`src/rtl/receiver.sv`:
```
// receiver: UART 8-bit serial receiver, start/8 data LSB-first/stop, oversampled mid-bit sampling.
// Define UART_RX_PARITY_EN to add an even-parity bit between data and stop.
module receiver #(
  parameter int OVERSAMPLE = 16
) (
  input  logic       clk_i,
  input  logic       rst_i,
  input  logic       os_tick_i,
  input  logic       rx_i,
  output logic [7:0] data_out_o,
  output logic       valid_o,
  output logic       frame_err_o,
  output logic       parity_err_o,
  output logic       busy_o
);

  localparam int            CW       = (OVERSAMPLE > 1) ? $clog2(OVERSAMPLE) : 1;
  localparam logic [CW-1:0] CNT_HALF = CW'(OVERSAMPLE / 2 - 1);
  localparam logic [CW-1:0] CNT_FULL = CW'(OVERSAMPLE - 1);

  typedef enum logic [2:0] {
    S_IDLE,
    S_START,
    S_DATA,
    S_PARITY,
    S_STOP
  } state_t;

  state_t        state_q, state_d;
  logic          rx_meta_q, rx_s_q, rx_prev_q;
  logic [CW-1:0] cnt_q, cnt_d;
  logic [2:0]    idx_q, idx_d;
  logic [7:0]    shift_q, shift_d;
  logic [7:0]    data_q, data_d;
  logic          valid_q, valid_d;
  logic          ferr_q, ferr_d;
  logic          mid_smp, full_smp, stop_smp, fall_edge;

  // Mid start bit is half a bit in; every later sample point is a full bit apart.
  assign mid_smp   = os_tick_i && (cnt_q == CNT_HALF);
  assign full_smp  = os_tick_i && (cnt_q == CNT_FULL);
  assign stop_smp  = (state_q == S_STOP) && full_smp;
  assign fall_edge = rx_prev_q && !rx_s_q;

  always_ff @(posedge clk_i or negedge rst_i) begin
    if (!rst_i) begin
      rx_meta_q <= 1'b1;
      rx_s_q    <= 1'b1;
      rx_prev_q <= 1'b1;
    end else begin
      rx_meta_q <= rx_i;
      rx_s_q    <= rx_meta_q;
      rx_prev_q <= rx_s_q;
    end
  end

  always_ff @(posedge clk_i or negedge rst_i) begin
    if (!rst_i) state_q <= S_IDLE;
    else        state_q <= state_d;
  end

  always_comb begin
    state_d = state_q;
    case (state_q)
      S_IDLE:  if (fall_edge) state_d = S_START;
      S_START: if (mid_smp) state_d = rx_s_q ? S_IDLE : S_DATA;
      S_DATA: begin
        if (full_smp && idx_q == 3'd7) begin
`ifdef UART_RX_PARITY_EN
          state_d = S_PARITY;
`else
          state_d = S_STOP;
`endif
        end
      end
`ifdef UART_RX_PARITY_EN
      S_PARITY: if (full_smp) state_d = S_STOP;
`endif
      S_STOP:  if (full_smp) state_d = S_IDLE;
      default: state_d = S_IDLE;
    endcase
  end

  // Counter restarts on every state change so each state measures from its own entry.
  always_comb begin
    cnt_d = cnt_q;
    if (state_d != state_q || state_q == S_IDLE) cnt_d = '0;
    else if (os_tick_i) cnt_d = (cnt_q == CNT_FULL) ? '0 : cnt_q + CW'(1);
  end

  always_comb begin
    idx_d   = idx_q;
    shift_d = shift_q;
    if (state_q == S_START) idx_d = 3'd0;
    if (state_q == S_DATA && full_smp) begin
      shift_d[idx_q] = rx_s_q;
      idx_d          = idx_q + 3'd1;
    end
  end

  always_comb begin
    valid_d = stop_smp && rx_s_q;
    ferr_d  = stop_smp && !rx_s_q;
    data_d  = stop_smp ? shift_q : data_q;
  end

  always_ff @(posedge clk_i or negedge rst_i) begin
    if (!rst_i) begin
      cnt_q   <= '0;
      idx_q   <= 3'd0;
      shift_q <= 8'h00;
      data_q  <= 8'h00;
      valid_q <= 1'b0;
      ferr_q  <= 1'b0;
    end else begin
      cnt_q   <= cnt_d;
      idx_q   <= idx_d;
      shift_q <= shift_d;
      data_q  <= data_d;
      valid_q <= valid_d;
      ferr_q  <= ferr_d;
    end
  end

`ifdef UART_RX_PARITY_EN
  logic par_q, par_d;
  logic perr_q, perr_d;

  always_comb begin
    par_d = par_q;
    if (state_q == S_PARITY && full_smp) par_d = rx_s_q;
  end

  // Even parity: only reported alongside a good stop bit.
  always_comb begin
    perr_d = valid_d && (^{shift_q, par_q});
  end

  always_ff @(posedge clk_i or negedge rst_i) begin
    if (!rst_i) begin
      par_q  <= 1'b0;
      perr_q <= 1'b0;
    end else begin
      par_q  <= par_d;
      perr_q <= perr_d;
    end
  end

  assign parity_err_o = perr_q;
`else
  assign parity_err_o = 1'b0;
`endif

  assign data_out_o  = data_q;
  assign valid_o     = valid_q;
  assign frame_err_o = ferr_q;
  assign busy_o      = (state_q != S_IDLE);

endmodule

```
`config.mk`:
```
export PLATFORM = asap7
export DESIGN_NAME = receiver
export DESIGN_NICKNAME = d
export VERILOG_FILES = /design/src/rtl/receiver.sv
export SDC_FILE = /design/constraint.sdc
export NUM_CORES = 1
export LEC_CHECK = 0
export ABC_AREA = 0
export BUFFER_PORTS_ARGS = -buffer_cell BUFx4_ASAP7_75t_R
export CAP_MARGIN = 40
export CORE_MARGIN = 1.2
export CORE_UTILIZATION = 50
export CORNER = TC
export CTS_BUF_LIST = BUFx8_ASAP7_75t_R
export DETAILED_ROUTE_END_ITERATION = 6
export PLACE_DENSITY = 0.76
export SLEW_MARGIN = 30
export SYNTH_ARGS = -nofsm -noshare
export SYNTH_HDL_FRONTEND = slang
export SYNTH_SLANG_ARGS = --single-unit
```
`constraint.sdc`:
```
# times in ps, capacitances in fF
create_clock -name clk_i -period 410 [get_ports clk_i]
set_input_delay 20.5 -clock clk_i [delete_from_list [all_inputs] [get_ports clk_i]]
set_output_delay 20.5 -clock clk_i [all_outputs]
set_load 2 [all_outputs]
```
Word-level counts from Yosys, hierarchy flattened
Cells that the tools add are included.
Storage, ports and cells
  output and inout bits: 12
  bits in registers: 31
  word-level logic and storage cells: 50
  bits of input ports: 4
Cells by class
  $add $sub $neg: 2
  mux-type cells: 14
  reduce and logical (&&, ||, !) cells: 15
  magnitude comparators: 2
  eq/ne operators: 7
Operator list (number)
  two-way mux 3 bit: 6
  two-way mux 4 bit: 3
  one-hot mux 3 bit (4 select lines): 1
  logical AND 1 bit: 9
  bitwise mux 8 bit: 1
  equality test 3 bit, second input constant: 2
  adder 4 x 1 -> 4 bit, second input constant: 1
  equality test 4 x 3 -> 1 bit, second input constant: 1
  equality test 4 bit, second input constant: 1
  < comparator 3 x 4 -> 1 bit, second input constant: 1
  nonzero test 2 bit: 2
  adder 3 x 1 -> 3 bit, second input constant: 1
  demux 1 bit (select 3 bit): 1
  equality test 3 x 1 -> 1 bit, second input constant: 1
  equality test 3 x 2 -> 1 bit, second input constant: 1
  greater-or-equal comparator 3 x 1 -> 1 bit, second input constant: 1
  zero test 3 bit: 1
  inequality test 3 bit: 1
  nonzero test 3 bit: 1
  two-way mux 2 bit: 1
  zero test 1 bit: 1
  logical OR 1 bit: 1
  two-way mux 1 bit: 1

Depth between registers and ports, before layout
Gate-level depths: netlist of run 1.
  depth in word-level cells: 8
  gate-level depth with buffers: 6
  mapped depth without buffers: 4

Least setup slack after synthesis of run 1
Ideal clock, no wire load.
  path type: reg-to-reg
  start: register cnt_q[0]
  end: register shift_q[6]
  buffers on the path: 1
  clock period less this slack: 258.5 ps
  required time: 391.2 ps
  path slack: 151.5 ps
  arrival time: 239.7 ps
  stages on the path, launching flop included: 6
  setup time: 18.8 ps
  path through: DFFASRHQNx1 > INVx1 > AND4x1 > BUFx2 > AND5x1 > OA21x2
Between the ends
  longest elaborated chain between the ends: 3
Ends and longest elaborated chain
  start: declaration: RTL line 31  | logic [CW-1:0] cnt_q, cnt_d;
  start signal: assignment: RTL line 116  | cnt_q <= cnt_d;
  equality test 4 bit: RTL line 41  | assign full_smp = os_tick_i && (cnt_q == CNT_FULL);
  logical AND 1 bit: RTL line 41
  logical AND 1 bit: RTL line 95  | if (state_q == S_DATA && full_smp) begin
  end signal: assignment: RTL line 118  | shift_q <= shift_d;
  end: declaration: RTL line 33  | logic [7:0] shift_q, shift_d;
No other way between the ends.
A chain may end at the register's enable or synchronous reset.

Worst setup path in the final report of run 1
  start: register cnt_q[0]
  end: register data_q[2], in the netlist data_out_o[2]
Between the ends
  longest elaborated chain between the ends: 3
Ends and longest elaborated chain
  equality test 4 bit: RTL line 41
  logical AND 1 bit: RTL line 41
  logical AND 1 bit: RTL line 42  | assign stop_smp = (state_q == S_STOP) && full_smp;
  end signal: assignment: RTL line 119  | data_q <= data_d;
  end: declaration: RTL line 34  | logic [7:0] data_q, data_d;
No other way between the ends.

==> results.ini, run 1 <==
[run_status]
status = complete, no violations

[min_path]
hold_path_class = in -> async

[clock_tree]
cts_tree = built
clock-root-buffer = BUFx8
cts_resized = 0
clkSinkCount = 31
numCtsBuffers = 5
insertion_delay_ps = 46
hold_buffers = 3
clkTransAtPathRegs_ps = 14
htreeDepth = 2
postCtsSetupBuffers = 0
cts.path.max_buffers = 2

[routing]
routed-via-count = 1621
ant_nets = 0
drc_errors = 0
vias_per_cell = 6.36
routedWlPerCell_um = 1.58
drt_wl_total_um = 404
drtIter0Drc = 39
drt-pass1-iter-count = 2

[synthesis]
ys_seq_area_share_pct = 49.4
netlist_area_um2 = 23.8
ys_warn_count = 1
ys_ff_latch = 31
yosysUniqueCellTypes = 29
syn_avg_cell_area_um2 = 0.147
syn_inst = 162

[finish]
diodes = 0
layout-drive-gt1-share_pct = 25.1
finalNonFillerCells = 255
nets = 210
syn2layout_area_growth_pct = 19.9
regArea_um2 = 11.8
post-route-util_pct = 64.7
multi_input_area_um2 = 9.89
fillerInstances = 234

[die]
initial_utilization_pct = 53.9
die_x_um = 9.30
die_y_um = 9.30
num_io_pins = 16
core-area_um2 = 44.1
die-area_um2 = 86.4
row_count = 24

[timing]
slew_viol_final = 0
rsz0062_at_grt = false
tightest_slew_ps = 96.1
finClkSkew_ps = 1.86
relSlewSlack_pct = 70.0
finalCritPeriodShare_pct = 67.9
hold_violations = 0
max_freq_mhz = 3590
tns_ps = 0
layout_min_cycle_time_ps = 278
setup_violations = 0
final.setup.worst_slack_ps = 132

[power_and_ir_drop]
p_leak_nw = 21.2
pwr-share-comb_pct = 24.7
ir_drop_mv = 1.95
p_sw_share_pct = 30.3
pwr-share-clk_pct = 35.5
powerDensity_mw_per_mm2 = 8180
share_seq_of_total_power_pct = 39.8
net-switching-power_uw = 70.8
p_int_uw = 163

[placement]
dp.cells = 244
dp_slack_ps = 134
port_buffers = 14
place_hpwl_um = 314
gp_congestion = 0.497

[grt]
grt_pass1_vias = 1509
grt_start_max_net_pins = 32
track_usage_pct = 6.13
grt_pass1_wl_um = 694
overflow = 0

[worst_setup_path]
path_cells = OR5x1 > BUFx3 > NOR2x1 > OA21x2
slowest_stage = DFFASRHQNx1
worstPathRequired_ps = 439
slowest_delay_ps = 78
worstPathMaxFanout = 22
worstSetupEndpointType = flip-flop
cpLargestDelayFamily = simple AND/OR/NAND/NOR gates
crit_type = reg -> reg
startpoint_type = flip-flop
cp.buffers_inverters = 1
critPathArrivalTime_ps = 307

[job]
max_cap_violations = 0

## final timing paths
kind                                      start  cells after the start  slack, ps                         to
max                        cnt_q[0]$_DFFE_PN0P_                      4        132  data_out_o[2]$_DFFE_PN0P_
max reg2reg                cnt_q[0]$_DFFE_PN0P_                      4        132  data_out_o[2]$_DFFE_PN0P_
min                                       rst_i                      2          2  data_out_o[3]$_DFFE_PN0P_
min reg2reg                 rx_meta_q$_DFF_PN1_                      1         48           rx_s_q$_DFF_PN1_
min in group clk_i                         rx_i                      3         17        rx_meta_q$_DFF_PN1_
max in group asynchronous                 rst_i                      2        361        rx_meta_q$_DFF_PN1_
## per-layer routing
layer	vias up	track usage, %	wire length, um
M1	618	-	-
M2	900	13.6	151
M3	91	12.2	210
M4	12	2.47	35
M5	0	1.50	7
M6	0	0	0
M7	-	0	0
## registers in the layout, indices dropped and copies added (netlist names)
signal       cells
cnt_q            4
data_out_o       8
frame_err_o      1
idx_q            3
rx_meta_q        1
rx_prev_q        1
rx_s_q           1
shift_q          8
state_q          3
valid_o          1
## power groups by stage
stage	clock network (mW)	logic [mW]	registers, mW
3_5_place_dp	0	0.0572	0.0944
2_1_floorplan	0	0.0424	0.0924
5_1_grt	0.0867	0.0604	0.0937
4_1_cts	0.0840	0.0577	0.0930
6_report	0.0829	0.0576	0.0929
3_3_place_gp	0	0.0561	0.0938
## cell usage after synthesis
library cell | instances | area [um2]
OA211x2 | 3 | 0.350
OA31x2 | 1 | 0.219
INVx3 | 1 | 0.0729
OA21x2 | 11 | 1.12
OA22x2 | 1 | 0.146
AO31x2 | 1 | 0.233
BUFx6f | 1 | 0.146
BUFx3 | 1 | 0.0875
NOR2x1 | 3 | 0.262
OR5x1 | 6 | 0.700
OR2x2 | 2 | 0.175
INVx1 | 25 | 1.09
NAND2x1 | 7 | 0.612
TIELOx1 | 1 | 0.0437
AND3x1 | 8 | 0.700
AOI211x1 | 1 | 0.175
AO211x2 | 1 | 0.233
OAI21x1 | 4 | 0.467
AOI21x1 | 12 | 1.40
OR3x1 | 7 | 0.612
XOR2x2 | 1 | 0.160
TIEHIx1 | 1 | 0.0437
DFFASRHQNx1 | 31 | 11.8
OR4x1 | 3 | 0.306
BUFx2 | 9 | 0.656
AND5x1 | 6 | 0.700
AND4x1 | 6 | 0.612
AND2x2 | 4 | 0.350
AO21x1 | 4 | 0.350
## cells by family (layout without fill, tap and decap cells)
kind of cell	Yosys count	count (layout)	synth area share, %
other	2	32	0.368
AND/OR/NAND/NOR	52	52	21.2
flip-flops	31	31	49.4
AO/OA/AOI/OAI	39	39	19.7
XOR/XNOR	1	1	0.674
buffers and inverters	37	52	8.65
## metrics by stage
stage	power, mW	area [um2]	hold slack, ps
CTS	0.235	28.5	3.04
detailed placement	0.152	27.1	33.5
floorplan	0.135	25.1	-6.17
global placement	0.150	27.1	33.3
finish	0.233	28.5	2.00
global route	0.241	28.5	3.38
## layout by cell type, fill, tap and decap left out, types with 4 or more instances in the layout
master | synthesis | layout
DFFASRHQNx1 | 31 | 31
TIEHIx1 | 1 | 31
INVx1 | 25 | 25
BUFx4 | 0 | 14
AOI21x1 | 12 | 12
OA21x2 | 11 | 11
AND3x1 | 8 | 8
OR3x1 | 7 | 7
NAND2x1 | 7 | 7
OR5x1 | 6 | 6
AND4x1 | 6 | 6
AND5x1 | 6 | 6
BUFx8 | 0 | 6
AND2x2 | 4 | 4
AO21x1 | 4 | 4
OAI21x1 | 4 | 4
## layout make-up
type	count	share of cell area [%]
Multi-Input combinational cell	92	34.7
Inverter	26	4.09
Clock inverter	2	0.460
Timing Repair Buffer	18	6.08
Tie cell	32	4.91
Sequential cell	31	41.2
Clock buffer	6	3.68
Tap cell	48	4.91
Power figures use the tool's default switching activity.
==> inputs of run 2 (changes only) <==
--- a/config.mk
+++ b/config.mk
@@ -5,7 +5,7 @@
 export SDC_FILE = /design/constraint.sdc
 export NUM_CORES = 1
 export LEC_CHECK = 0
-export ABC_AREA = 0
+export ABC_AREA = 1
 export BUFFER_PORTS_ARGS = -buffer_cell BUFx4_ASAP7_75t_R
 export CAP_MARGIN = 40
 export CORE_MARGIN = 1.2
@@ -13,7 +13,7 @@
 export CORNER = TC
 export CTS_BUF_LIST = BUFx8_ASAP7_75t_R
 export DETAILED_ROUTE_END_ITERATION = 6
-export PLACE_DENSITY = 0.76
+export PLACE_DENSITY = 0.75
 export SLEW_MARGIN = 30
 export SYNTH_ARGS = -nofsm -noshare
 export SYNTH_HDL_FRONTEND = slang
==> constraint.sdc (replaced) <==
# times in ps, capacitances in fF
create_clock -name clk_i -period 280 [get_ports clk_i]
set_input_delay 14 -clock clk_i [delete_from_list [all_inputs] [get_ports clk_i]]
set_output_delay 14 -clock clk_i [all_outputs]
set_load 2 [all_outputs]
==> results.ini, run 2 <==
[timing]
tightest_slew_ps = 126  ; +29.6 ps
finalCritPeriodShare_pct = 91.8  ; +24 points
setup_violations = 0  ; unchanged
tns_ps = 0  ; unchanged
rsz0062_at_grt = false
final.setup.worst_slack_ps = 23.1  ; -109 ps
layout_min_cycle_time_ps = 257  ; -21.4 ps
whs_ps = 11.5  ; +9.50 ps
finClkSkew_ps = 2.10  ; +0.241 ps
max_freq_mhz = 3890  ; +8.3%
relSlewSlack_pct = 60.7  ; -9.2 points
hold_violations = 0  ; unchanged
slew_viol_final = 0  ; unchanged

[job]
max_cap_violations = 0  ; unchanged

[worst_setup_path]
path_cells = NOR3x1 > NAND3x2 > INVx4 > NAND2x2 > OAI21x1 > NAND2x2
worstPathMaxFanout = 8  ; -64%
cp.buffers_inverters = 1  ; unchanged
startpoint_type = flip-flop
regToRegSetupSlack_ps = 23  ; -109 ps
crit_type = reg -> reg
slowest_stage = DFFASRHQNx1
worstRegToRegCells = 6  ; +2
crit_path_frequent_cell = NAND2x2
rr_endpoint = shift_q[0]$_DFFE_PN0P_
slowest_delay_ps = 75  ; -3 ps
worstPathRequired_ps = 308  ; -131 ps
cpLargestDelayFamily = simple AND/OR/NAND/NOR gates
worstSetupEndpointType = flip-flop
crit_start = cnt_q[0]$_DFFE_PN0P_
critPathArrivalTime_ps = 285  ; -22 ps
r2r_start = cnt_q[0]$_DFFE_PN0P_

[grt]
track_usage_pct = 5.49  ; -0.64 points
grt_pass1_wl_um = 624  ; -10%
grt_pass1_vias = 1319  ; -13%
overflow = 0  ; unchanged
grt_start_max_net_pins = 29  ; -9.4%

[power_and_ir_drop]
p_int_uw = 199  ; +22%
pwr-share-clk_pct = 39.7  ; +4.2 points
ir_drop_mv = 2.32  ; +19%
p_total_uw = 293  ; +26%
p_leak_nw = 22.2  ; +4.8%
net-switching-power_uw = 94.7  ; +34%
pwr-share-comb_pct = 24.8  ; about the same
share_seq_of_total_power_pct = 35.4  ; -4.4 points
powerDensity_mw_per_mm2 = 9740  ; +19%
p_sw_share_pct = 32.3  ; +1.9 points

[synthesis]
synthFlopType = DFFASRHQNx1
ys_seq_area_share_pct = 47.4  ; -2.0 points
syn_avg_cell_area_um2 = 0.154  ; +4.9%
synth_top_cell_area_share_pct = 47.4  ; -2.0 points
yosysUniqueCellTypes = 26  ; -10%
synthTopCellsByCount = 31 x DFFASRHQNx1, 31 x INVx1, 15 x NOR2x1
yosysTopAreaCell = DFFASRHQNx1
ys_ff_latch = 31  ; unchanged
syn_inst = 161  ; -0.62%
synth_area_leaders = DFFASRHQNx1 47%, NAND3x1 5.8%, INVx1 5.5%, NAND2x2 5.3%, NOR2x1 5.3%
netlist_area_um2 = 24.8  ; +4.3%
ys_warn_count = 1  ; unchanged
ys_async_sr_fraction_pct = 100  ; unchanged

[clock_tree]
htreeDepth = 2  ; unchanged
clkTransAtPathRegs_ps = 13  ; about the same
clkSinkCount = 31  ; unchanged
cts.path.max_buffers = 2  ; unchanged
insertion_delay_ps = 46  ; about the same
clock-root-buffer = BUFx8
cts_tree = built
numCtsBuffers = 5  ; unchanged
postCtsSetupBuffers = 0  ; unchanged
cts_resized = 0  ; unchanged

[finish]
mostFrequentLayoutCells = 31 x INVx1, 31 x DFFASRHQNx1, 31 x TIEHIx1
diodes = 0  ; unchanged
syn2layout_area_growth_pct = 21.5
layout-drive-gt1-share_pct = 30.0  ; +4.8 points
nets = 221  ; +5.2%

[routing]
routedWlPerCell_um = 1.27  ; -20%
vias_per_cell = 5.19  ; -18%
routed-via-count = 1387  ; -14%
drt_wl_total_um = 338  ; -16%
drt-pass1-iter-count = 2  ; unchanged
ant_nets = 0  ; unchanged
drtIter0Drc = 23  ; -41%
drc_errors = 0  ; unchanged

[min_path]
min_path_cells = 3
hold_path_class = in -> reg
holdCritStartpoint = rx_i
hold_end = rx_meta_q$_DFF_PN1_

[placement]
dp_slack_ps = 20.7  ; -114 ps
gp_congestion = 0.499  ; +0.52%
place_hpwl_um = 262  ; -16%
port_buffers = 14  ; unchanged

[die]
num_io_pins = 16  ; unchanged
die-area_um2 = 89.2  ; +3.2%
die_y_um = 9.44  ; +1.6%
die_x_um = 9.44  ; +1.6%
initial_utilization_pct = 52.7  ; -1.2 points
core-area_um2 = 47.0  ; +6.6%
row_count = 25  ; +4.2%

[run_status]
status = complete, no violations

## run 2: timing repair
| action | in CTS | in global routing |
|---|---|---|
| hold buffers | 6 | 0 |
| hold endpoints to repair | 32 | 0 |
| endpoints found under the setup margin | 0 | 0 |
## run 2: logic make-up (layout without fill, tap and decap cells)
logic type / after synthesis / after routing / synth area share, %
compound gates: 28 / 28 / 12.3
xor+xnor: 3 / 3 / 1.94
buf+inv: 37 / 63 / 8.76
flops: 31 / 31 / 47.4
other cells: 2 / 32 / 0.353
simple gates: 60 / 60 / 29.2
## run 2: per-layer routing
metal | up-vias | track usage (%) | wire (um)
M7 | - | 0 | 0
M6 | 0 | 0 | 0
M5 | 0 | 1.87 | 8
M4 | 12 | 2.34 | 33
M3 | 63 | 10.9 | 172
M2 | 740 | 11.8 | 124
M1 | 572 | - | -
## run 2: layout make-up
type	instances	area [um2]
flip-flops and latches	31	11.8
clock buffers	6	1.05
fillers	235	16.9
clock inverters	1	0.0583
inverters	33	1.50
multi-input cells	91	10.8
tie cells	32	1.40
repair buffers	23	2.13
well taps	50	1.46
## run 2: per-stage QoR
step / area, um2 / std cells / utilization [%]
5_1_grt: 30.1 / 267 / 64.1
4_1_cts: 30.1 / 267 / 64.1
3_5_place_dp: 28.6 / 254 / 60.8
6_report: 30.1 / 267 / 64.1
2_1_floorplan: 26.1 / 191 / -
3_3_place_gp: 28.6 / 254 / 60.8
## run 2: worst max path at each step
stage	end	slack [ps]	depth (start not counted)
after floorplan	shift_q[0]$_DFFE_PN0P_	28	7
after global placement	shift_q[3]$_DFFE_PN0P_	29	6
after detailed placement	shift_q[0]$_DFFE_PN0P_	21	6
after CTS	shift_q[0]$_DFFE_PN0P_	23	6
after global routing	shift_q[0]$_DFFE_PN0P_	12	6
final	shift_q[0]$_DFFE_PN0P_	23	6
## run 2: worst min-delay path: cells and delay by family
kind	cells	cell delay (ps)
buffers and inverters	3	57
## run 2: power groups by stage
stage               Clock, mW  Sequential, mW  Combinational, mW
finish                  0.117           0.104             0.0728
global route            0.123           0.105             0.0770
CTS                     0.119           0.104             0.0734
detailed placement          0           0.106             0.0714
global placement            0           0.105             0.0699
floorplan                   0           0.107             0.0558
==> inputs of run 3 (changes only) <==
--- a/config.mk
+++ b/config.mk
@@ -9,11 +9,12 @@
 export BUFFER_PORTS_ARGS = -buffer_cell BUFx4_ASAP7_75t_R
 export CAP_MARGIN = 40
 export CORE_MARGIN = 1.2
-export CORE_UTILIZATION = 50
+export CORE_UTILIZATION = 36
 export CORNER = TC
 export CTS_BUF_LIST = BUFx8_ASAP7_75t_R
+export CTS_CLUSTER_DIAMETER = 15
 export DETAILED_ROUTE_END_ITERATION = 6
-export PLACE_DENSITY = 0.75
+export PLACE_DENSITY = 0.6
 export SLEW_MARGIN = 30
 export SYNTH_ARGS = -nofsm -noshare
 export SYNTH_HDL_FRONTEND = slang
==> results.ini, run 3 (synthesis results as in run 2) <==
[routing]
ant_nets = 0  ; unchanged
drc_errors = 0  ; unchanged
drtIter0Drc = 20  ; -13%
drt-pass1-iter-count = 2  ; unchanged
drt_wl_total_um = 335  ; -0.89%
vias_per_cell = 5.00  ; -3.7%
routed-via-count = 1396  ; +0.65%
routedWlPerCell_um = 1.20  ; -5.2%

[timing]
tns_ps = 0  ; unchanged
whs_ps = 9.82  ; -1.68 ps
layout_min_cycle_time_ps = 244  ; -12.9 ps
finClkSkew_ps = 2.16  ; +0.0621 ps
relSlewSlack_pct = 59.4  ; -1.3 points
hold_violations = 0  ; unchanged
rsz0062_at_grt = false
final.setup.worst_slack_ps = 35.9  ; +12.9 ps
slew_viol_final = 0  ; unchanged
finalCritPeriodShare_pct = 87.2  ; -4.6 points
setup_violations = 0  ; unchanged
max_freq_mhz = 4100  ; +5.3%
tightest_slew_ps = 130  ; +4.28 ps

[grt]
overflow = 0  ; unchanged
grt_pass1_wl_um = 602  ; -3.5%
grt_start_max_net_pins = 29  ; unchanged
grt_pass1_vias = 1389  ; +5.3%
track_usage_pct = 4.16  ; -1.3 points

[placement]
place_hpwl_um = 254  ; -3.1%
gp_congestion = 0.521  ; +4.4%
dp_slack_ps = 34.5  ; +13.8 ps
dpl_cell_area_um2 = 29.0  ; +1.3%
port_buffers = 14  ; unchanged

[power_and_ir_drop]
share_seq_of_total_power_pct = 32.8  ; -2.6 points
p_int_uw = 213  ; +7.0%
net-switching-power_uw = 97.1  ; +2.5%
p_sw_share_pct = 31.3  ; -0.93 points
pwr-share-clk_pct = 42.4  ; +2.7 points
ir_drop_mv = 2.78  ; +20%
p_leak_nw = 22.5  ; +1.5%
pwr-share-comb_pct = 24.9  ; about the same
powerDensity_mw_per_mm2 = 10100  ; +3.7%

[finish]
diodes = 0  ; unchanged
fillerInstances = 349  ; +49%
final_cell_area_um2 = 30.7  ; +1.8%
regArea_um2 = 11.8  ; unchanged
layout-drive-gt1-share_pct = 30.1  ; +0.18 points
mostFrequentLayoutCells = 32 x INVx1, 31 x DFFASRHQNx1, 31 x TIEHIx1
final_common_cell = INVx1
syn2layout_area_growth_pct = 23.7
multi_input_area_um2 = 10.8  ; unchanged
nets = 222  ; +0.45%
post-route-util_pct = 46.1  ; -18 points

[worst_setup_path]
crit_type = reg -> reg
worstPathRequired_ps = 321  ; +13 ps
startpoint_type = flip-flop
worstSetupEndpointType = flip-flop
critPathArrivalTime_ps = 285  ; about the same
worstPathMaxFanout = 18  ; +10

[clock_tree]
htreeDepth = 2  ; unchanged
cts.path.max_buffers = 2  ; unchanged
cts_tree = built
insertion_delay_ps = 47  ; about the same
cts_resized = 0  ; unchanged
clock-root-buffer = BUFx8
numCtsBuffers = 5  ; unchanged
clkTransAtPathRegs_ps = 14  ; about the same
clkSinkCount = 31  ; unchanged

[min_path]
hold_path_class = in -> reg

[run_status]
status = complete, no violations

[die]
die_y_um = 10.7  ; +13%
die_x_um = 10.7  ; +13%
die-area_um2 = 114  ; +28%
core-area_um2 = 66.5  ; +41%
num_io_pins = 16  ; unchanged
row_count = 30  ; +20%
initial_utilization_pct = 37.3  ; -15 points

[job]
max_cap_violations = 0  ; unchanged

## run 3: cell types whose count changed in the layout (fill, tap and decap cells not counted)
cell	change
BUFx3	+1
INVx2	-1
INVx1	+1
BUFx8	+1
## run 3: power groups by stage
stage / Clock, mW / Combinational [mW] / Sequential [mW]
floorplan: 0 / 0.0558 / 0.107
global placement: 0 / 0.0756 / 0.104
detailed placement: 0 / 0.0754 / 0.103
CTS: 0.133 / 0.0773 / 0.102
global route: 0.138 / 0.0811 / 0.102
finish: 0.131 / 0.0770 / 0.102
## run 3: metal layers
| metal | vias up | global-route usage [%] | wire length, um |
|---|---|---|---|
| M1 | 574 | - | - |
| M2 | 762 | 9.56 | 146 |
| M3 | 48 | 7.64 | 153 |
| M4 | 12 | 1.29 | 20 |
| M5 | 0 | 1.94 | 14 |
| M6 | 0 | 0 | 0 |
| M7 | - | 0 | 0 |
## run 3: stage by stage
step	power, mW	instances
floorplan	0.163	191
detailed placement	0.179	265
CTS	0.312	279
finish	0.310	279
global placement	0.179	265
global route	0.321	279
## run 3: path summary, 6_finish.rpt
check	startpoint	to	slack, ps	cells after the start
setup reg to reg	cnt_q[2]$_DFFE_PN0P_	data_out_o[5]$_DFFE_PN0P_	36	5
min in group asynchronous	rst_i	rx_prev_q$_DFF_PN1_	11	4
max in group asynchronous	rst_i	data_out_o[6]$_DFFE_PN0P_	189	5
setup / recovery	cnt_q[2]$_DFFE_PN0P_	data_out_o[5]$_DFFE_PN0P_	36	5
hold reg to reg	rx_meta_q$_DFF_PN1_	rx_s_q$_DFF_PN1_	47	1
hold / removal	rx_i	rx_meta_q$_DFF_PN1_	10	3
## run 3: layout make-up
cell class | instances | share of cell area, %
repair buffers | 24 | 7.22
tie cells | 32 | 4.56
clock buffers | 7 | 3.99
clock inverters | 1 | 0.143
multi-input cells | 91 | 35.2
inverters | 33 | 4.90
well taps | 60 | 5.70
flip-flops and latches | 31 | 38.3
## run 3: critical path: stages, from the launching register on
cell         delay [ps]
DFFASRHQNx1          69
NOR3x1               37
NAND2x1              25
OR2x2                54
NOR2x1               21
AO21x2               28
## run 3: repair_timing
action,CTS,global route
endpoints found under the hold margin,32,0
setup buffers,0,0
setup endpoints to repair,0,0
hold buffers,6,0
